==> src/rtl/cpu_ctrl_pkg.sv <==
// cpu_ctrl_pkg: shared state encoding, instruction field constants and the
// decode dispatch used by the cpu_sequencer control unit.
// Latency: n/a (types and constants only). Backpressure: n/a.
package cpu_ctrl_pkg;

  typedef enum logic [5:0] {
    ST_RST,
    ST_IF1,
    ST_IF2,
    ST_UPD_PC,
    ST_DEC,
    ST_MOV_IMM,
    ST_GETA,
    ST_GETB,
    ST_GETB_RD,
    ST_PASS,
    ST_PASS_ST,
    ST_ALU,
    ST_ALU_MVN,
    ST_CMP,
    ST_WR_RD,
    ST_EA,
    ST_LD_ADDR,
    ST_MEM_RD,
    ST_WB_MEM,
    ST_MEM_WR,
    ST_HALT,
    ST_HALT_ILL
  } state_e;

  // opcode = ir[15:13]
  localparam logic [2:0] OPC_MOV  = 3'b110;
  localparam logic [2:0] OPC_ALU  = 3'b101;
  localparam logic [2:0] OPC_LDR  = 3'b011;
  localparam logic [2:0] OPC_STR  = 3'b100;
  localparam logic [2:0] OPC_HALT = 3'b111;

  // op = ir[12:11]
  localparam logic [1:0] OP_MOV_IMM = 2'b10;
  localparam logic [1:0] OP_MOV_REG = 2'b00;
  localparam logic [1:0] OP_ADD     = 2'b00;
  localparam logic [1:0] OP_CMP     = 2'b01;
  localparam logic [1:0] OP_AND     = 2'b10;
  localparam logic [1:0] OP_MVN     = 2'b11;
  localparam logic [1:0] OP_MEM     = 2'b00;
  localparam logic [1:0] OP_HALT    = 2'b00;

  localparam logic [1:0] VSEL_MDATA = 2'b00;
  localparam logic [1:0] VSEL_IMM   = 2'b01;
  localparam logic [1:0] VSEL_PC    = 2'b10;
  localparam logic [1:0] VSEL_C     = 2'b11;

  localparam logic [1:0] MEM_NONE  = 2'b00;
  localparam logic [1:0] MEM_READ  = 2'b01;
  localparam logic [1:0] MEM_WRITE = 2'b10;

  localparam logic [1:0] ALU_ADD = 2'b00;
  localparam logic [1:0] ALU_SUB = 2'b01;
  localparam logic [1:0] ALU_AND = 2'b10;
  localparam logic [1:0] ALU_MVN = 2'b11;

  // First execute state for a decoded instruction; anything unlisted halts
  // with the illegal flag.
  function automatic state_e dispatch(input logic [2:0] opcode, input logic [1:0] op);
    state_e nxt;
    case ({opcode, op})
      {OPC_MOV, OP_MOV_IMM}: nxt = ST_MOV_IMM;
      {OPC_MOV, OP_MOV_REG}: nxt = ST_GETB;
      {OPC_ALU, OP_ADD},
      {OPC_ALU, OP_CMP},
      {OPC_ALU, OP_AND}:     nxt = ST_GETA;
      {OPC_ALU, OP_MVN}:     nxt = ST_GETB;
      {OPC_LDR, OP_MEM},
      {OPC_STR, OP_MEM}:     nxt = ST_GETA;
      {OPC_HALT, OP_HALT}:   nxt = ST_HALT;
      default:               nxt = ST_HALT_ILL;
    endcase
    return nxt;
  endfunction

endpackage

==> src/rtl/prog_counter.sv <==
// prog_counter: instruction address register with increment enable.
// Latency: pc updates on the edge where inc=1; wraps from all-ones to 0.
// Backpressure: none. Ports: clk, reset (async high), inc, pc.
module prog_counter #(
  parameter int ADDR_W = 9
) (
  input  logic              clk,
  input  logic              reset,
  input  logic              inc,
  output logic [ADDR_W-1:0] pc
);

  logic [ADDR_W-1:0] pc_q;
  logic [ADDR_W-1:0] pc_d;

  always_comb begin
    pc_d = pc_q;
    if (inc) begin
      pc_d = (pc_q == {ADDR_W{1'b1}}) ? '0 : pc_q + ADDR_W'(1);
    end
  end

  always_ff @(posedge clk or posedge reset) begin
    if (reset) pc_q <= '0;
    else       pc_q <= pc_d;
  end

  assign pc = pc_q;

endmodule

==> src/rtl/cpu_sequencer.sv <==
// cpu_sequencer: fetch/decode/execute control unit owning pc and data_addr;
// drives register-file/ALU controls and a read/write memory handshake.
// Latency: fetch+decode 4 cycles, MOV_IMM 5 .. STR 10; each mem_ready=0 cycle
// in IF1/MEM_RD/MEM_WR stalls one cycle with state and outputs held.
// Ports: clk, reset; ir, datapath_out, mem_ready in; mem_cmd/mem_addr,
// datapath controls, register numbers, sign-extended immediates, status out.
module cpu_sequencer
  import cpu_ctrl_pkg::*;
#(
  parameter int DATA_W = 16,
  parameter int ADDR_W = 9,
  parameter int REG_AW = 3
) (
  input  logic              clk,
  input  logic              reset,
  input  logic [15:0]       ir,
  input  logic [DATA_W-1:0] datapath_out,
  input  logic              mem_ready,
  output logic [1:0]        mem_cmd,
  output logic [ADDR_W-1:0] mem_addr,
  output logic              load_ir,
  output logic              loada,
  output logic              loadb,
  output logic              loadc,
  output logic              loads,
  output logic              asel,
  output logic              bsel,
  output logic              write,
  output logic [REG_AW-1:0] readnum,
  output logic [REG_AW-1:0] writenum,
  output logic [1:0]        vsel,
  output logic [1:0]        shift,
  output logic [1:0]        ALUop,
  output logic [DATA_W-1:0] sximm8,
  output logic [DATA_W-1:0] sximm5,
  output logic              halted,
  output logic              illegal
);

  state_e            state_q, state_d;
  logic [ADDR_W-1:0] data_addr_q, data_addr_d;
  logic [ADDR_W-1:0] pc;
  logic              pc_inc;
  logic              addr_sel;

  logic [2:0]        opcode;
  logic [1:0]        op;
  logic [1:0]        sh;
  logic [REG_AW-1:0] rn, rd, rm;

  assign opcode = ir[15:13];
  assign op     = ir[12:11];
  assign sh     = ir[4:3];
  assign rn     = ir[8 +: REG_AW];
  assign rd     = ir[5 +: REG_AW];
  assign rm     = ir[0 +: REG_AW];

  // Only the low ADDR_W bits of the C register form an address.
  logic unused_dp;
  assign unused_dp = ^{datapath_out, ir};

  prog_counter #(.ADDR_W(ADDR_W)) u_pc (
    .clk   (clk),
    .reset (reset),
    .inc   (pc_inc),
    .pc    (pc)
  );

  // Next state, pc increment and data_addr capture. ir is held by the
  // datapath for the whole instruction, so later states re-read its fields.
  always_comb begin
    state_d     = state_q;
    data_addr_d = data_addr_q;
    pc_inc      = 1'b0;
    case (state_q)
      ST_RST:     state_d = ST_IF1;
      ST_IF1:     if (mem_ready) state_d = ST_IF2;
      ST_IF2:     state_d = ST_UPD_PC;
      ST_UPD_PC: begin
        pc_inc  = 1'b1;
        state_d = ST_DEC;
      end
      ST_DEC:     state_d = dispatch(opcode, op);
      ST_GETA:    state_d = (opcode == OPC_ALU) ? ST_GETB : ST_EA;
      ST_GETB: begin
        if (opcode == OPC_MOV)  state_d = ST_PASS;
        else if (op == OP_CMP)  state_d = ST_CMP;
        else if (op == OP_MVN)  state_d = ST_ALU_MVN;
        else                    state_d = ST_ALU;
      end
      ST_PASS,
      ST_ALU,
      ST_ALU_MVN: state_d = ST_WR_RD;
      ST_EA:      state_d = ST_LD_ADDR;
      ST_LD_ADDR: begin
        data_addr_d = datapath_out[ADDR_W-1:0];
        state_d     = (opcode == OPC_STR) ? ST_GETB_RD : ST_MEM_RD;
      end
      ST_GETB_RD: state_d = ST_PASS_ST;
      ST_PASS_ST: state_d = ST_MEM_WR;
      ST_MEM_RD:  if (mem_ready) state_d = ST_WB_MEM;
      ST_MEM_WR:  if (mem_ready) state_d = ST_IF1;
      ST_MOV_IMM,
      ST_CMP,
      ST_WR_RD,
      ST_WB_MEM:  state_d = ST_IF1;
      ST_HALT,
      ST_HALT_ILL: state_d = state_q;
      default:    state_d = ST_RST;
    endcase
  end

  // Moore outputs decoded from the state register, so reset zeroes them
  // without waiting for a clock edge.
  always_comb begin
    mem_cmd  = MEM_NONE;
    addr_sel = 1'b0;
    load_ir  = 1'b0;
    loada    = 1'b0;
    loadb    = 1'b0;
    loadc    = 1'b0;
    loads    = 1'b0;
    asel     = 1'b0;
    bsel     = 1'b0;
    write    = 1'b0;
    readnum  = '0;
    writenum = '0;
    vsel     = VSEL_MDATA;
    shift    = 2'b00;
    ALUop    = ALU_ADD;
    halted   = 1'b0;
    illegal  = 1'b0;
    sximm8   = '0;
    sximm5   = '0;
    if (state_q != ST_RST) begin
      sximm8 = {{(DATA_W-8){ir[7]}}, ir[7:0]};
      sximm5 = {{(DATA_W-5){ir[4]}}, ir[4:0]};
    end
    case (state_q)
      ST_IF1:     mem_cmd = MEM_READ;
      ST_IF2: begin
        mem_cmd = MEM_READ;
        load_ir = 1'b1;
      end
      ST_MOV_IMM: begin
        writenum = rn;
        vsel     = VSEL_IMM;
        write    = 1'b1;
      end
      ST_GETA: begin
        readnum = rn;
        loada   = 1'b1;
      end
      ST_GETB: begin
        readnum = rm;
        loadb   = 1'b1;
      end
      ST_GETB_RD: begin
        readnum = rd;
        loadb   = 1'b1;
      end
      // A-side forced to zero so the shifted B operand passes through the adder.
      ST_PASS: begin
        asel  = 1'b1;
        shift = sh;
        loadc = 1'b1;
      end
      ST_PASS_ST: begin
        asel  = 1'b1;
        loadc = 1'b1;
      end
      ST_ALU: begin
        ALUop = op;
        shift = sh;
        loadc = 1'b1;
      end
      ST_ALU_MVN: begin
        asel  = 1'b1;
        ALUop = ALU_MVN;
        shift = sh;
        loadc = 1'b1;
      end
      ST_CMP: begin
        ALUop = ALU_SUB;
        shift = sh;
        loads = 1'b1;
      end
      ST_WR_RD: begin
        vsel     = VSEL_C;
        writenum = rd;
        write    = 1'b1;
      end
      ST_EA: begin
        bsel  = 1'b1;
        loadc = 1'b1;
      end
      ST_MEM_RD: begin
        addr_sel = 1'b1;
        mem_cmd  = MEM_READ;
      end
      // Read command and address stay put so memory keeps the data valid.
      ST_WB_MEM: begin
        addr_sel = 1'b1;
        mem_cmd  = MEM_READ;
        vsel     = VSEL_MDATA;
        writenum = rd;
        write    = 1'b1;
      end
      ST_MEM_WR: begin
        addr_sel = 1'b1;
        mem_cmd  = MEM_WRITE;
      end
      ST_HALT:    halted = 1'b1;
      ST_HALT_ILL: begin
        halted  = 1'b1;
        illegal = 1'b1;
      end
      default: ;
    endcase
    mem_addr = addr_sel ? data_addr_q : pc;
  end

  always_ff @(posedge clk or posedge reset) begin
    if (reset) begin
      state_q     <= ST_RST;
      data_addr_q <= '0;
    end else begin
      state_q     <= state_d;
      data_addr_q <= data_addr_d;
    end
  end

endmodule

==> config.mk <==
export PLATFORM = asap7
export DESIGN_NAME = cpu_sequencer
export DESIGN_NICKNAME = d
export VERILOG_FILES = /design/src/rtl/cpu_ctrl_pkg.sv /design/src/rtl/prog_counter.sv /design/src/rtl/cpu_sequencer.sv
export SDC_FILE = /design/constraint.sdc
export NUM_CORES = 1
export LEC_CHECK = 0
export BUFFER_PORTS_ARGS = -buffer_cell BUFx4_ASAP7_75t_R
export CORE_ASPECT_RATIO = 0.8
export CORE_MARGIN = 0.75
export CORE_UTILIZATION = 50
export CORNER = WC
export CTS_BUF_LIST = BUFx16f_ASAP7_75t_R
export CTS_CLUSTER_DIAMETER = 30
export DETAILED_ROUTE_END_ITERATION = 10
export PLACE_DENSITY = 0.83
export SKIP_CTS_REPAIR_TIMING = 1
export SLEW_MARGIN = 20
export SYNTH_ARGS = -nofsm -noshare
export SYNTH_HDL_FRONTEND = slang
export SYNTH_SLANG_ARGS = --single-unit
==> constraint.sdc <==
# times in ps, capacitances in fF
create_clock -name clk -period 515 [get_ports clk]
set_input_delay 77.25 -clock clk [delete_from_list [all_inputs] [get_ports clk]]
set_output_delay 77.25 -clock clk [all_outputs]
set_load 1 [all_outputs]
==> asap7_excerpts/config.mk <==
# Some lines of asap7/config.mk
# A value set with ?= is a default, which the design's own settings replace.
export DONT_USE_CELLS          = *x1p*_ASAP7* *xp*_ASAP7*
export DONT_USE_CELLS          += SDF* ICG*
export IO_PLACER_H             ?= M4
export IO_PLACER_V             ?= M5
export MIN_ROUTING_LAYER       ?= M2
export MIN_CLK_ROUTING_LAYER   ?= M4
export MAX_ROUTING_LAYER       ?= M7
==> asap7_excerpts/tech.lef <==
# Some lines of asap7/lef/asap7_tech_1x_201209.lef
LAYER M2
  TYPE ROUTING ;
  DIRECTION HORIZONTAL ;
  WIDTH 0.018 ;
  PITCH 0.045 0.036 ;
END M2
LAYER M3
  TYPE ROUTING ;
  DIRECTION VERTICAL ;
  PITCH 0.036 ;
  WIDTH 0.018 ;
END M3
LAYER M4
  TYPE ROUTING ;
  DIRECTION HORIZONTAL ;
  PITCH 0.048 ;
  WIDTH 0.024 ;
END M4
LAYER M5
  TYPE ROUTING ;
  DIRECTION VERTICAL ;
  PITCH 0.048 ;
  WIDTH 0.024 ;
END M5
LAYER M6
  TYPE ROUTING ;
  DIRECTION HORIZONTAL ;
  PITCH 0.064 ;
  WIDTH 0.032 ;
END M6
LAYER M7
  TYPE ROUTING ;
  DIRECTION VERTICAL ;
  PITCH 0.064 ;
  WIDTH 0.032 ;
  TYPE ROUTING ;
  DIRECTION VERTICAL ;
END M7
# Some lines of asap7/lef/asap7sc7p5t_28_R_1x_220121a.lef
SITE asap7sc7p5t
  CLASS CORE ;
  SIZE 0.054 BY 0.270 ;
END asap7sc7p5t
==> asap7_excerpts/setRC.tcl <==
# Some lines of asap7/setRC.tcl
# kohm/um and fF/um, for estimates until the routed wires are extracted.
set_layer_rc -layer M2 -resistance 4.62311E-02 -capacitance 1.84542E-01
set_layer_rc -layer M3 -resistance 3.63251E-02 -capacitance 1.53955E-01
set_layer_rc -layer M4 -resistance 2.03083E-02 -capacitance 1.89434E-01
set_layer_rc -layer M5 -resistance 1.93005E-02 -capacitance 1.71593E-01
set_layer_rc -layer M6 -resistance 1.18619E-02 -capacitance 1.76146E-01
set_layer_rc -layer M7 -resistance 1.25311E-02 -capacitance 1.47030E-01
set_wire_rc -signal -resistance 3.23151E-02 -capacitance 1.73323E-01
set_wire_rc -clock -resistance 5.13971E-02 -capacitance 1.44549E-01
==> asap7_excerpts/cells.lib <==
/* An excerpt, not the whole library; the values are those that the flow read. Cells: for some kinds
   of gate, the type with the most instances after synthesis of run 1. Some cells of the worst setup
   path after synthesis of run 1 are included. Delay tables are given for some arcs of that path,
   cut to the rows and columns near its slews and loads. Where several tables fit an arc's edges,
   the slowest sets its delay; tables that set no delay on this path are left out. The other tables
   are samples, cut to their first index points. Units and nominal conditions, the same in each
   file, are given once. Everything else is left out. */
/* asap7/lib/NLDM/asap7sc7p5t_INVBUF_RVT_SS_nldm_220122.lib.gz */
library (asap7sc7p5t_INVBUF_RVT_SS_nldm_211120) {
  delay_model : table_lookup;
  capacitive_load_unit (1,ff);
  leakage_power_unit : "1pW";
  time_unit : "1ps";
  voltage_unit : "1V";
  nom_temperature : 100;
  nom_voltage : 0.63;
  operating_conditions (PVT_0P63V_100C) {
    process : 1;
    temperature : 100;
    voltage : 0.63;
  }
  cell (BUFx2_ASAP7_75t_R) {
    area : 0.0729;
    leakage_power () {
      value : 1885.9;
    }
    pin (Y) {
      direction : output;
      function : "A";
      max_capacitance : 92.16;
    }
    pin (A) {
      direction : input;
      capacitance : 0.5065;
    }
  }
}
/* asap7/lib/NLDM/asap7sc7p5t_OA_RVT_SS_nldm_211120.lib.gz */
library (asap7sc7p5t_OA_RVT_SS_nldm_211120) {
  cell (OA21x2_ASAP7_75t_R) {
    area : 0.10206;
    leakage_power () {
      value : 2495.68;
    }
    pin (Y) {
      direction : output;
      function : "(A1 * B) + (A2 * B)";
      max_capacitance : 92.16;
    }
    pin (A1) {
      direction : input;
      capacitance : 0.513005;
    }
    pin (A2) {
      direction : input;
      capacitance : 0.542924;
    }
    pin (B) {
      direction : input;
      capacitance : 0.531608;
    }
  }
}
/* asap7/lib/NLDM/asap7sc7p5t_SEQ_RVT_SS_nldm_220123.lib */
library (asap7sc7p5t_SEQ_RVT_SS_nldm_220123) {
  power_lut_template (passive_power_template_7x1) {
    variable_1 : input_transition_time;
  }
  cell (DFFASRHQNx1_ASAP7_75t_R) {
    area : 0.37908;
    leakage_power () {
      value : 4004.39;
    }
    pin (QN) {
      direction : output;
      function : "IQN";
      max_capacitance : 46.08;
    }
    pin (CLK) {
      direction : input;
      capacitance : 0.433982;
      internal_power () {
        when : "(!D * !RESETN * !SETN * !QN)";
        rise_power (passive_power_template_7x1) {
          index_1 ("5, 10");
          values ( \
            "0.212268, 0.210696" \
          );
        }
      }
    }
    pin (D) {
      direction : input;
      capacitance : 0.527811;
    }
    pin (RESETN) {
      direction : input;
      capacitance : 0.704025;
    }
    pin (SETN) {
      direction : input;
      capacitance : 1.02641;
    }
    ff (IQN,IQNN) {
      clear : "!SETN";
      clocked_on : "CLK";
      next_state : "!D";
      preset : "!RESETN";
    }
  }
}
/* asap7/lib/NLDM/asap7sc7p5t_SIMPLE_RVT_SS_nldm_211120.lib.gz */
library (asap7sc7p5t_SIMPLE_RVT_SS_nldm_211120) {
  lu_table_template (delay_template_7x7_x1) {
    variable_1 : input_net_transition;
    variable_2 : total_output_net_capacitance;
  }
  cell (AND2x2_ASAP7_75t_R) {
    area : 0.08748;
    leakage_power () {
      value : 2258.46;
    }
    pin (Y) {
      direction : output;
      function : "(A * B)";
      max_capacitance : 92.16;
    }
    pin (A) {
      direction : input;
      capacitance : 0.447496;
    }
    pin (B) {
      direction : input;
      capacitance : 0.490388;
    }
  }
  cell (NAND2x1_ASAP7_75t_R) {
    area : 0.08748;
    leakage_power () {
      value : 1019.9;
    }
    pin (Y) {
      direction : output;
      function : "(!A) + (!B)";
      max_capacitance : 46.08;
    }
    pin (A) {
      direction : input;
      capacitance : 0.924899;
    }
    pin (B) {
      direction : input;
      capacitance : 0.924444;
    }
  }
  cell (NAND2x2_ASAP7_75t_R) {
    area : 0.1458;
    pin (Y) {
      direction : output;
      function : "(!A) + (!B)";
      max_capacitance : 92.16;
      timing () {
        related_pin : "A";
        timing_sense : negative_unate;
        timing_type : combinational;
        cell_fall (delay_template_7x7_x1) {
          index_1 ("40, 80, 160");
          index_2 ("2.88, 5.76");
          values ( \
            "22.2711, 29.5477", \
            "28.4405, 37.457", \
            "36.2858, 48.2691" \
          );
        }
      }
    }
    pin (A) {
      direction : input;
      capacitance : 1.79122;
    }
    pin (B) {
      direction : input;
      capacitance : 1.91095;
    }
  }
  cell (NOR2x1_ASAP7_75t_R) {
    area : 0.08748;
    pin (Y) {
      direction : output;
      function : "(!A * !B)";
      max_capacitance : 46.08;
      timing () {
        related_pin : "B";
        timing_sense : negative_unate;
        timing_type : combinational;
        cell_rise (delay_template_7x7_x1) {
          index_1 ("20, 40");
          index_2 ("0.72, 1.44");
          values ( \
            "16.5138, 21.2471", \
            "20.4932, 26.8619" \
          );
        }
      }
    }
    pin (A) {
      direction : input;
      capacitance : 0.940205;
    }
    pin (B) {
      direction : input;
      capacitance : 0.955654;
    }
  }
  cell (OR3x1_ASAP7_75t_R) {
    area : 0.08748;
    pin (Y) {
      direction : output;
      function : "(A) + (B) + (C)";
      max_capacitance : 46.08;
      timing () {
        related_pin : "C";
        timing_sense : positive_unate;
        timing_type : combinational;
        cell_fall (delay_template_7x7_x1) {
          index_1 ("20, 40, 80, 160");
          index_2 ("2.88, 5.76, 11.52");
          values ( \
            "60.8392, 76.32, 104.954", \
            "64.4735, 79.9924, 108.598", \
            "70.8082, 86.4769, 115.17", \
            "79.7669, 95.8531, 124.937" \
          );
        }
      }
    }
    pin (A) {
      direction : input;
      capacitance : 0.549179;
    }
    pin (B) {
      direction : input;
      capacitance : 0.510903;
    }
    pin (C) {
      direction : input;
      capacitance : 0.511424;
    }
  }
  cell (XNOR2x1_ASAP7_75t_R) {
    area : 0.17496;
    pin (Y) {
      direction : output;
      function : "(A * B) + (!A * !B)";
      max_capacitance : 46.08;
      timing () {
        related_pin : "B";
        timing_sense : positive_unate;
        timing_type : combinational;
        when : "A";
        cell_rise (delay_template_7x7_x1) {
          index_1 ("20, 40");
          index_2 ("0.72, 1.44, 2.88");
          values ( \
            "31.7014, 34.9456, 40.5336", \
            "36.5161, 39.725, 45.3417" \
          );
        }
      }
    }
    pin (A) {
      direction : input;
      capacitance : 1.3931;
    }
    pin (B) {
      direction : input;
      capacitance : 1.40192;
    }
  }
}
* Word level (Yosys, flattened, before mapping)
Memories as Yosys holds them, arrays and structs flattened.
Index checks and enable logic that the tools add are counted.
** Word-level totals
- Register bits after elaboration :: 24
- Memory bits (read-only) :: 96
- Input port bits :: 35
- Output and inout port bits :: 65
- Word-level logic and storage cells :: 81
- Memories :: 1
** Memory list
- (no name shown) :: words 32, bits a word 3, rd ports 1, clocked after Yosys merged registers in 0, wr ports 0, line cpu_ctrl_pkg.sv:66 : case ({opcode, op})
** Cells by class
- Add/sub/neg operators :: 1
- Eq/ne operators :: 30
- Mux-type cells :: 31
- Bitwise gates (word level) :: 1
- Reduce and logical (&&, ||, !) cells :: 14
** Operator list (count)
- $pmux W6 S15 :: 1
- $eq A6 B4 Y1 const B :: 8
- $eq A6 B5 Y1 const B :: 6
- $mux W16 :: 2
- $eq A6 B3 Y1 const B :: 4
- $mux W6 :: 3
- $mux W9 :: 2
- $eq A6 B2 Y1 const B :: 2
- $mux W1 :: 12
- $reduce_or A3 Y1 :: 4
- $reduce_or A5 Y1 :: 2
- $add A9 B1 Y9 const B :: 1
- $eq A3 B3 Y1 const B :: 3
- $eq A9 B9 Y1 const B :: 1
- $mux W3 :: 3
- $pmux W3 S3 :: 1
- $pmux W2 S2 :: 2
- $reduce_or A4 Y1 :: 2
- $eq A6 B1 Y1 const B :: 1
- $logic_not A6 Y1 :: 1
- $ne A2 B2 Y1 const B :: 3
- $pmux W2 S3 :: 1
- $pmux W3 S2 :: 1
- $reduce_bool A6 Y1 :: 1
- 8 further kinds :: 10

* Logic depth before layout (Yosys ltp)
Gate-level depths: netlist of run 1.
- Depth after elaboration :: 5
- Depth in mapped cells :: 7
- Depth with buffers taken out :: 6

* Modules after synthesis
A second synthesis of run 1 with hierarchy kept.
** Unflattened totals
- Cells, all modules :: 270
- Area total of the unflattened synthesis :: 31.391 um^2
** By module, submodules not included
- cpu_sequencer :: times used 1, cells each 231, area an instance 25.282 um^2, seq. area each 5.307 um^2
- prog_counter :: times used 1, cells each 39, area an instance 6.109 um^2, seq. area each 3.412 um^2

* Worst setup path after synthesis of run 1
No wires, ideal clock.
- Path type :: register -> register
- From :: reg state_q[2]
- To :: reg u_pc.pc_q[8], in the netlist u_pc.pc[8]
- Setup time :: 39.1 ps
- Arrival time :: 438.6 ps
- Data required time :: 475.9 ps
- Slack :: 37.4 ps
- Cell stages (with the launch flop) :: 7
- Path buffers :: 0
- Period minus slack after synthesis :: 477.6 ps
- Path through :: DFFASRHQNx1 > NAND2x2 > OR5x1 > OR3x1 > OR5x1 > NOR2x1 > XNOR2x1
** Between the ends
- Longest elaborated chain between the ends :: 2
** Ends and longest elaborated chain
- start: declaration :: line cpu_sequencer.sv:40 : state_e state_q, state_d;
- start signal: assignment :: line cpu_sequencer.sv:228 : state_q <= state_d;
- $eq A6 B2 Y1 :: line cpu_sequencer.sv:75 : case (state_q)
- $mux W1 :: line cpu_sequencer.sv:75
- end signal: assignment :: line prog_counter.sv:25 : else pc_q <= pc_d;
- end: declaration :: line prog_counter.sv:13 : logic [ADDR_W-1:0] pc_q;
No other way between the ends.
A chain may end at the register's enable or synchronous reset.

* Worst setup path in the final report of run 1
- From :: reg state_q[1]
- To :: out mem_addr[1]
** Between the ends
- Longest elaborated chain between the ends :: 4
- Elaborated cells between the ends (all ways) :: 6
- Those cells by class :: eq/ne: 3; mux: 2; reduce/logical: 1
** Ends and longest elaborated chain
- $eq A6 B5 Y1 :: line cpu_sequencer.sv:139 : case (state_q)
- $reduce_or A3 Y1 (no line) *
- $mux W1 * :: line cpu_sequencer.sv:139
- $mux W9 * :: line cpu_sequencer.sv:220 : mem_addr = addr_sel ? data_addr_q : pc;
- end: declaration :: line cpu_sequencer.sv:20 : output logic [ADDR_W-1:0] mem_addr,
Mark *: on every way between the ends. The rest lies on a longest branch, timed or not.

* Cells and area after synthesis of run 1, for the excerpt's cell types
** Cells by type
- BUFx2 :: count 39, total area 2.843 um^2
- AND2x2 :: count 37, total area 3.237 um^2
- OA21x2 :: count 24, total area 2.449 um^2
- DFFASRHQNx1 :: count 23, total area 8.719 um^2
- NAND2x1 :: count 16, total area 1.400 um^2
- OR3x1 :: count 8, total area 0.700 um^2
- NOR2x1 :: count 7, total area 0.612 um^2
- XNOR2x1 :: count 1, total area 0.175 um^2
- NAND2x2 :: count 1, total area 0.146 um^2
- other types (22) :: count 92, total area 9.535 um^2
- total :: count 248, total area 29.816 um^2

* Worst setup path after synthesis of run 1, arc by arc
No wires, ideal clock.
** Launch
- Path type :: register -> register
- Clock arrival at the launching flip-flop :: 0.0 ps
** Arcs
- DFFASRHQNx1 :: timing arc CLK -> QN, edges rise -> rise, slew at the input 0.0 ps, fanout 4, load 3.83 fF, cell delay 102.5 ps
- NAND2x2 :: timing arc A -> Y, edges rise -> fall, slew at the input 75.0 ps, fanout 7, load 4.22 fF, cell delay 31.7 ps
- OR5x1 :: timing arc E -> Y, edges fall -> fall, slew at the input 36.2 ps, fanout 3, load 2.28 fF, cell delay 89.8 ps
- OR3x1 :: timing arc C -> Y, edges fall -> fall, slew at the input 42.9 ps, fanout 5, load 3.19 fF, cell delay 66.6 ps
- OR5x1 :: timing arc E -> Y, edges fall -> fall, slew at the input 43.7 ps, fanout 2, load 1.85 fF, cell delay 87.5 ps
- NOR2x1 :: timing arc B -> Y, edges fall -> rise, slew at the input 38.8 ps, fanout 1, load 1.40 fF, cell delay 26.1 ps
- XNOR2x1 :: timing arc B -> Y, edges rise -> rise, slew at the input 34.2 ps, fanout 1, load 0.53 fF, cell delay 34.2 ps
** End of the path
- Arrival time :: 438.6 ps
- Data required time :: 475.9 ps
- Slack :: 37.4 ps

==> impl_metrics.json, run 1 <==
{
  "routedWlPerCell_um": 1.81,
  "syn_area_um2": 29.8,
  "gr-total-overflow": 0,
  "min_path_type": "in -> reg",
  "syn-instance-count": 248,
  "nFillCells": 328,
  "p_sw_share_pct": 36.7,
  "syn2layout_area_growth_pct": 36.6,
  "drive_gt1_share_pct": 55.4,
  "ys_async_sr_fraction_pct": 100,
  "clk_latency_ps": 51,
  "cap_viol_max_count": 0,
  "yosysTopAreaCell": "DFFASRHQNx1",
  "avgSynthCellArea_um2": 0.120,
  "place.port_buffers": 92,
  "start_util_pct": 51.4,
  "antennaDiodeCount": 0,
  "synth.most_common_cell": "BUFx2",
  "synth_top_area_share_pct": 29.2,
  "via_count": 2602,
  "relSlewSlack_pct": 33.6,
  "postRouteAntennaNets": 0,
  "p_per_area_nw_per_um2": 9350,
  "fmax_mhz": 1950,
  "drt-pass1-iter-count": 3,
  "whs_ps": 73.6,
  "rows": 25,
  "die_w_um": 10.1,
  "cts_inserted_buffers": 3,
  "p_clk_share_pct": 12.2,
  "htreeDepth": 1,
  "seqPwrFrac_pct": 21.4,
  "finalWirelength_um": 700,
  "cts.clk_slew.worst_paths_ps": 16,
  "crit_arrival_ps": 436,
  "r2r_cells": 6,
  "hold_viol": 0,
  "path_max_fanout": 9,
  "hold_depth": 2,
  "p_int_uw": 240,
  "die_y_um": 8.41,
  "ys_dominant_reg_cell": "DFFASRHQNx1",
  "path_cells": "BUFx2, NAND2x1, INVx1, OR3x2, AOI21x1, BUFx4",
  "root_buffer": "BUFx16f",
  "worstSetupPathType": "reg -> out",
  "end_kind": "primary output",
  "clock_tree.buffer_depth": 2,
  "worst_setup_path_start_kind": "flip-flop",
  "vdd_drop_max_uv": 3210,
  "routabilityCongestion": 0.568,
  "setup_viol": 0,
  "dp_slack_ps": 21.9,
  "setup_ws_ps": 2.18,
  "ys_seq_area_share_pct": 29.2,
  "core-area_um2": 58.0,
  "p_switching_uw": 140,
  "synth_cell_types": 31,
  "nets": 372,
  "maxSlewViolCount": 0,
  "drt_iter0_markers": 69,
  "dieArea_um2": 85.2,
  "grt_pass1_vias": 2445,
  "rsz0062_at_grt": "yes",
  "tightest_slew_ps": 212,
  "total_leakage_power_uw": 0.560,
  "clkSinkCount": 23,
  "grt_max_degree": 22,
  "yosys_warnings": 1,
  "synth.area.top_cells": "DFFASRHQNx1, AND2x2, BUFx2",
  "fin_skew_ps": 2.66,
  "yosys-top-cells-count": "BUFx2, AND2x2, OA21x2",
  "viasPerCell": 6.74,
  "outcome": "completed",
  "gr-usage-all-layers_pct": 10.0,
  "crit_slowest_cell": "DFFASRHQNx1",
  "finalCritPeriodShare_pct": 99.6,
  "cp_data_required_time_ps": 438,
  "grt_pass1_wl_um": 1090,
  "ys_seq_elements": 23,
  "period_needed_ps": 513,
  "combPwrFrac_pct": 66.4,
  "tritoncts": "done",
  "num_io_pins": 100,
  "drc": 0,
  "max_stage_delay_ps": 99,
  "hpwlAfterDp_um": 560
}
==> cells in the final DEF (no fill, tap or decap), drive strengths merged, types with 7 or more instances in the layout <==
master,synthesis,final
NAND2,17,17
BUF,40,105
AOI21,9,9
INV,13,14
OA21,24,24
AND2,37,37
TIEHI,1,23
DFFASRHQN,23,23
NOR2,7,7
OR3,8,8
AO32,8,8
AO21,9,9
AND3,14,14
==> power groups by stage <==
stage          Sequential (uW)  Clock [uW]  Combinational [uW]
6_report                  81.5        46.5                 253
3_3_place_gp              80.9           0                 246
5_1_grt                   82.5        48.1                 264
4_1_cts                   80.8        46.9                 249
3_5_place_dp              81.0           0                 248
2_1_floorplan             77.2           0                 183
==> final timing paths <==
path | from | endpoint | slack [ps]
min reg2reg | u_pc.pc[8] | u_pc.pc[8] | 95
min in group asynchronous | reset | u_pc.pc[0] | 94
max reg2reg | state_q[3] | u_pc.pc[8] | 43
max | state_q[1] | mem_addr[1] | 2
max in group asynchronous | reset | u_pc.pc[2] | 299
min | datapath_out[3] | data_addr_q[3] | 74
==> per-stage QoR <==
stage | cell area, um^2 | setup TNS [ps] | total power (uW) | utilization (%) | instances
after floorplan | 30.8 | 0 | 260 | - | 270
after global placement | 39.4 | 0 | 327 | 68.0 | 382
after detailed placement | 39.4 | 0 | 329 | 68.0 | 382
after CTS | 40.4 | -447 | 377 | 69.8 | 386
after global routing | 40.7 | -77.8 | 395 | 70.3 | 386
final | 40.7 | 0 | 381 | 70.3 | 386
==> layer usage <==
layer	up-vias	GRT usage (%)	wire [um]
M3	207	19.8	328
M7	-	0	0
M4	57	3.11	84
M6	0	0	0
M1	988	-	-
M2	1350	23.1	248
M5	0	2.92	39
==> area by class of cell <==
type                       count  area [um^2]  area share (%)
clock inverter                 1       0.0583           0.143
clock buffer                   3        0.962            2.36
tie                           23         1.01            2.47
timing repair buffer         102         10.3            25.2
multi-input combinational    171         17.7            43.4
sequential                    23         8.72            21.4
tap                           50         1.46            3.58
inverter                      13        0.583            1.43
==> cells by family after synthesis <==
| group | count (synthesis) | share of synthesized area (%) |
|---|---|---|
| other cells | 1 | 0.147 |
| flops | 23 | 29.2 |
| buf+inv | 53 | 11.8 |
| compound gates | 65 | 24.4 |
| xor+xnor | 8 | 4.35 |
| simple gates | 98 | 30.1 |
==> state kept, by name, indices dropped and copies added (netlist names) <==
register and count:
data_addr_q 9, state_q 5, u_pc.pc 9
==> critical path, delay by kind of cell (launching register included) <==
family                 cells  cell delay, ps
AO/OA/AOI/OAI              1              29
buffers and inverters      3             124
flip-flops                 1              99
AND/OR/NAND/NOR            2             132
Note: power is estimated with default switching activity, not from simulation.
==> inputs of run 2 (changes only) <==
- CELL_PAD_IN_SITES_DETAIL_PLACEMENT: unset -> 1
- CELL_PAD_IN_SITES_GLOBAL_PLACEMENT: unset -> 1
- CORE_UTILIZATION: 50 -> 37
- PLACE_DENSITY: 0.83 -> unset
- PLACE_DENSITY_LB_ADDON: unset -> 0.1
==> impl_metrics.json, run 2 (synthesized netlist as in run 1, its figures left out) <==
{
  "num_io_pins": 100,
  "drive_gt1_share_pct": 56.6,
  "tritoncts": "done",
  "tightest_slew_ps": 118,
  "p_clk_share_pct": 12.5,
  "antennaDiodeCount": 0,
  "crit_slowest_cell": "DFFASRHQNx1",
  "m2_length_um": 343,
  "wl_m3_um": 322,
  "htreeDepth": 1,
  "cap_viol_max_count": 0,
  "rsz0062_at_grt": "no",
  "finalWirelength_um": 768,
  "drt-pass1-iter-count": 2,
  "top_layer": "M5",
  "relSlewSlack_pct": 63.2,
  "r2r_cells": 6,
  "routabilityCongestion": 0.550,
  "min_path_type": "in -> async",
  "drc": 0,
  "place_area_um2": 39.9,
  "end_kind": "primary output",
  "die_y_um": 9.53,
  "dieArea_um2": 110,
  "final_cells": 399,
  "r2r-start": "state_q[2]",
  "fin_skew_ps": 3.18,
  "p_switching_uw": 143,
  "viasPerCell": 6.49,
  "clkSinkCount": 23,
  "cp_data_required_time_ps": 438,
  "clk_latency_ps": 52,
  "core-area_um2": 78.2,
  "drt_iter0_markers": 59,
  "root_buffer": "BUFx16f",
  "total_leakage_power_uw": 0.571,
  "nets": 377,
  "p_sw_share_pct": 36.9,
  "combPwrFrac_pct": 66.3,
  "dr_wl_m4_um": 68,
  "rows": 29,
  "hpwlAfterDp_um": 623,
  "die_w_um": 11.5,
  "final_cell_mix": "BUFx4, AND2x2, OA21x2",
  "dp_slack_ps": 17.1,
  "worst_setup_path_start_kind": "flip-flop",
  "place.port_buffers": 92,
  "via_count": 2591,
  "hold_viol": 0,
  "grt_pass1_wl_um": 1180,
  "outcome": "completed",
  "seqPwrFrac_pct": 21.2,
  "endpoint": "readnum[0]",
  "startpoint": "state_q[0]",
  "mostFrequentLayoutCell": "BUFx4",
  "worstSetupPathType": "reg -> out",
  "maxSlewViolCount": 0,
  "fmax_mhz": 2000,
  "grt_max_degree": 22,
  "vdd_drop_max_uv": 2990,
  "grt_pass1_vias": 2319,
  "path_depth": 5,
  "r2r-end": "u_pc.pc[8]",
  "cts.clk_slew.worst_paths_ps": 17,
  "setup_viol": 0,
  "finalCritPeriodShare_pct": 97.3,
  "fin_area_um2": 41.6,
  "setup_ws_ps": 14.1,
  "period_needed_ps": 501,
  "cts_inserted_buffers": 3,
  "routedWlPerCell_um": 1.92,
  "max_stage_delay_ps": 118,
  "crit_family": "flip-flops",
  "p_per_area_nw_per_um2": 9340,
  "start_util_pct": 38.1,
  "gr-total-overflow": 0,
  "postRouteAntennaNets": 0,
  "p_int_uw": 245,
  "clock_tree.buffer_depth": 2,
  "syn2layout_area_growth_pct": 39.5,
  "crit_arrival_ps": 424,
  "dp.cells": 393,
  "worstPathBufferInverterCount": 2,
  "path_cells": "BUFx3, AND3x1, AND2x2, AO222x2, BUFx4",
  "path_max_fanout": 10,
  "gr-usage-all-layers_pct": 8.33,
  "nFillCells": 572,
  "rrSetupSlack_ps": 44
}
[run 2: power groups by stage]
| stage | Clock [uW] | Sequential, uW | Combinational, uW |
|---|---|---|---|
| CTS | 48.7 | 81.8 | 253 |
| global placement | 0 | 82.1 | 251 |
| global route | 50.5 | 83.8 | 271 |
| floorplan | 0 | 77.2 | 183 |
| finish | 48.6 | 82.2 | 258 |
| detailed placement | 0 | 82.2 | 253 |
[run 2: final cells by class]
type | instances | area, um^2 | area share, %
clock buffer | 3 | 0.962 | 2.31
clock inverter | 1 | 0.0875 | 0.210
inverter | 13 | 0.583 | 1.40
multi-input combinational | 171 | 17.8 | 42.8
sequential | 23 | 8.72 | 21.0
tap | 58 | 1.69 | 4.07
tie | 23 | 1.01 | 2.42
timing repair buffer | 107 | 10.7 | 25.8
[run 2: how the worst min path moves through the flow]
stage / startpoint / end / slack [ps] / cells after the start
after floorplan: u_pc.pc[8] / u_pc.pc[8] / 87 / 1
after global placement: u_pc.pc[8] / u_pc.pc[8] / 92 / 1
after detailed placement: u_pc.pc[8] / u_pc.pc[8] / 92 / 1
after CTS: datapath_out[0] / data_addr_q[0] / 72 / 2
after global routing: reset / u_pc.pc[0] / 49 / 2
final: reset / u_pc.pc[2] / 49 / 2
[run 2: per-stage QoR]
stage	power [uW]	hold slack, ps	util [%]	setup TNS [ps]
after floorplan	260	86.7	-	0
after global placement	333	91.6	51.0	0
after detailed placement	335	92.3	51.0	0
after CTS	384	72.2	52.3	-519
after global routing	405	49.1	53.2	0
final	388	48.8	53.2	0
[run 2: routing by layer]
metal	global-route usage, %	vias to the layer above
M1	-	998
M2	21.9	1375
M3	14.2	171
M4	2.64	47
M5	1.89	0
M6	0	0
M7	0	-
==> inputs of run 3 (changes only) <==
- PLACE_DENSITY_LB_ADDON: 0.1 -> 0.12
==> impl_metrics.json, run 3 (synthesized netlist as in run 1, its figures left out) <==
{
  "routedWlPerCell_um": 1.92,
  "drc": 0,
  "end_kind": "primary output",
  "postRouteAntennaNets": 0,
  "period_needed_ps": 504,
  "worstPathBufferInverterCount": 2,
  "cap_viol_max_count": 0,
  "place.port_buffers": 92,
  "gr-usage-all-layers_pct": 8.39,
  "crit_slowest_cell": "DFFASRHQNx1",
  "start_util_pct": 38.1,
  "worstSetupPathType": "reg -> out",
  "viasPerCell": 6.56,
  "relSlewSlack_pct": 62.0,
  "drt-pass1-iter-count": 3,
  "gr-total-overflow": 0,
  "clk_latency_ps": 51,
  "power_uw": 388,
  "grt_pass1_wl_um": 1210,
  "final_cell_mix": "BUFx4, AND2x2, OA21x2",
  "cts.clk_slew.worst_paths_ps": 16,
  "min_path_type": "in -> async",
  "worst_setup_path_start_kind": "flip-flop",
  "dieArea_um2": 110,
  "vdd_drop_max_uv": 2800,
  "nets": 380,
  "maxSlewViolCount": 0,
  "cts_inserted_buffers": 3,
  "clock_tree.buffer_depth": 2,
  "antennaDiodeCount": 0,
  "num_io_pins": 100,
  "hold_viol": 0,
  "rows": 29,
  "cp_data_required_time_ps": 438,
  "drt_iter0_markers": 75,
  "path_max_fanout": 14,
  "grt_pass1_vias": 2477,
  "drive_gt1_share_pct": 56.4,
  "syn2layout_area_growth_pct": 39.8,
  "mostFrequentLayoutCell": "BUFx4",
  "die_y_um": 9.53,
  "tritoncts": "done",
  "path_cells": "BUFx3, NOR2x1, AND2x2, AO222x2, BUFx4",
  "outcome": "completed",
  "setup_viol": 0,
  "whs_ps": 54.6,
  "fin_skew_ps": 2.93,
  "tightest_slew_ps": 122,
  "crit_family": "buffers and inverters",
  "grt_max_degree": 22,
  "die_w_um": 11.5,
  "hpwlAfterDp_um": 617,
  "finalWirelength_um": 773,
  "routabilityCongestion": 0.568,
  "htreeDepth": 1,
  "crit_arrival_ps": 426,
  "total_leakage_power_uw": 0.572,
  "finalSetupTns_ps": 0,
  "max_stage_delay_ps": 104,
  "via_count": 2637,
  "clkSinkCount": 23,
  "p_per_area_nw_per_um2": 9320,
  "finalCritPeriodShare_pct": 97.8,
  "root_buffer": "BUFx16f",
  "fmax_mhz": 1990,
  "core-area_um2": 78.2
}
[run 3: through the flow]
stage	area [um^2]	setup slack (ps)	cells	util (%)
global placement	39.9	28.0	393	51.0
CTS	40.9	-30.5	397	52.3
finish	41.7	11.4	402	53.3
global route	41.7	-0.187	402	53.3
floorplan	30.8	37.4	270	-
detailed placement	39.9	26.6	393	51.0
[run 3: routing by layer]
layer / wire length (um) / track usage, % / up-vias
M2: 333 / 21.2 / 1426
M3: 337 / 15.3 / 159
M6: 0 / 0 / 0
M7: 0 / 0 / -
M5: 33 / 1.77 / 0
M4: 69 / 2.46 / 48
M1: - / - / 1004
[run 3: final cells by class]
class                           count  area [um^2]
Fill cell                         596         36.5
Multi-Input combinational cell    171         17.7
Timing Repair Buffer              110         10.9
Sequential cell                    23         8.72
Tap cell                           58         1.69
Tie cell                           23         1.01
Clock buffer                        3        0.962
Inverter                           13        0.583
Clock inverter                      1       0.0875
[run 3: worst paths after layout]
path	startpoint	endpoint	slack [ps]	cells past startpoint
hold / removal	reset	u_pc.pc[0]	55	2
hold reg to reg	u_pc.pc[8]	u_pc.pc[8]	97	1
min in group clk	datapath_out[5]	data_addr_q[5]	73	2
setup / recovery	state_q[1]	readnum[0]	11	5
max in group asynchronous	reset	data_addr_q[0]	341	4
setup reg to reg	state_q[0]	u_pc.pc[8]	13	6
[run 3: report_power, final]
group / leakage (uW) / total, uW / switching, uW / internal [uW]
Sequential: 0.0530 / 81.7 / 17.7 / 64.0
Combinational: 0.496 / 259 / 110 / 149
Clock: 0.0226 / 47.9 / 15.5 / 32.3
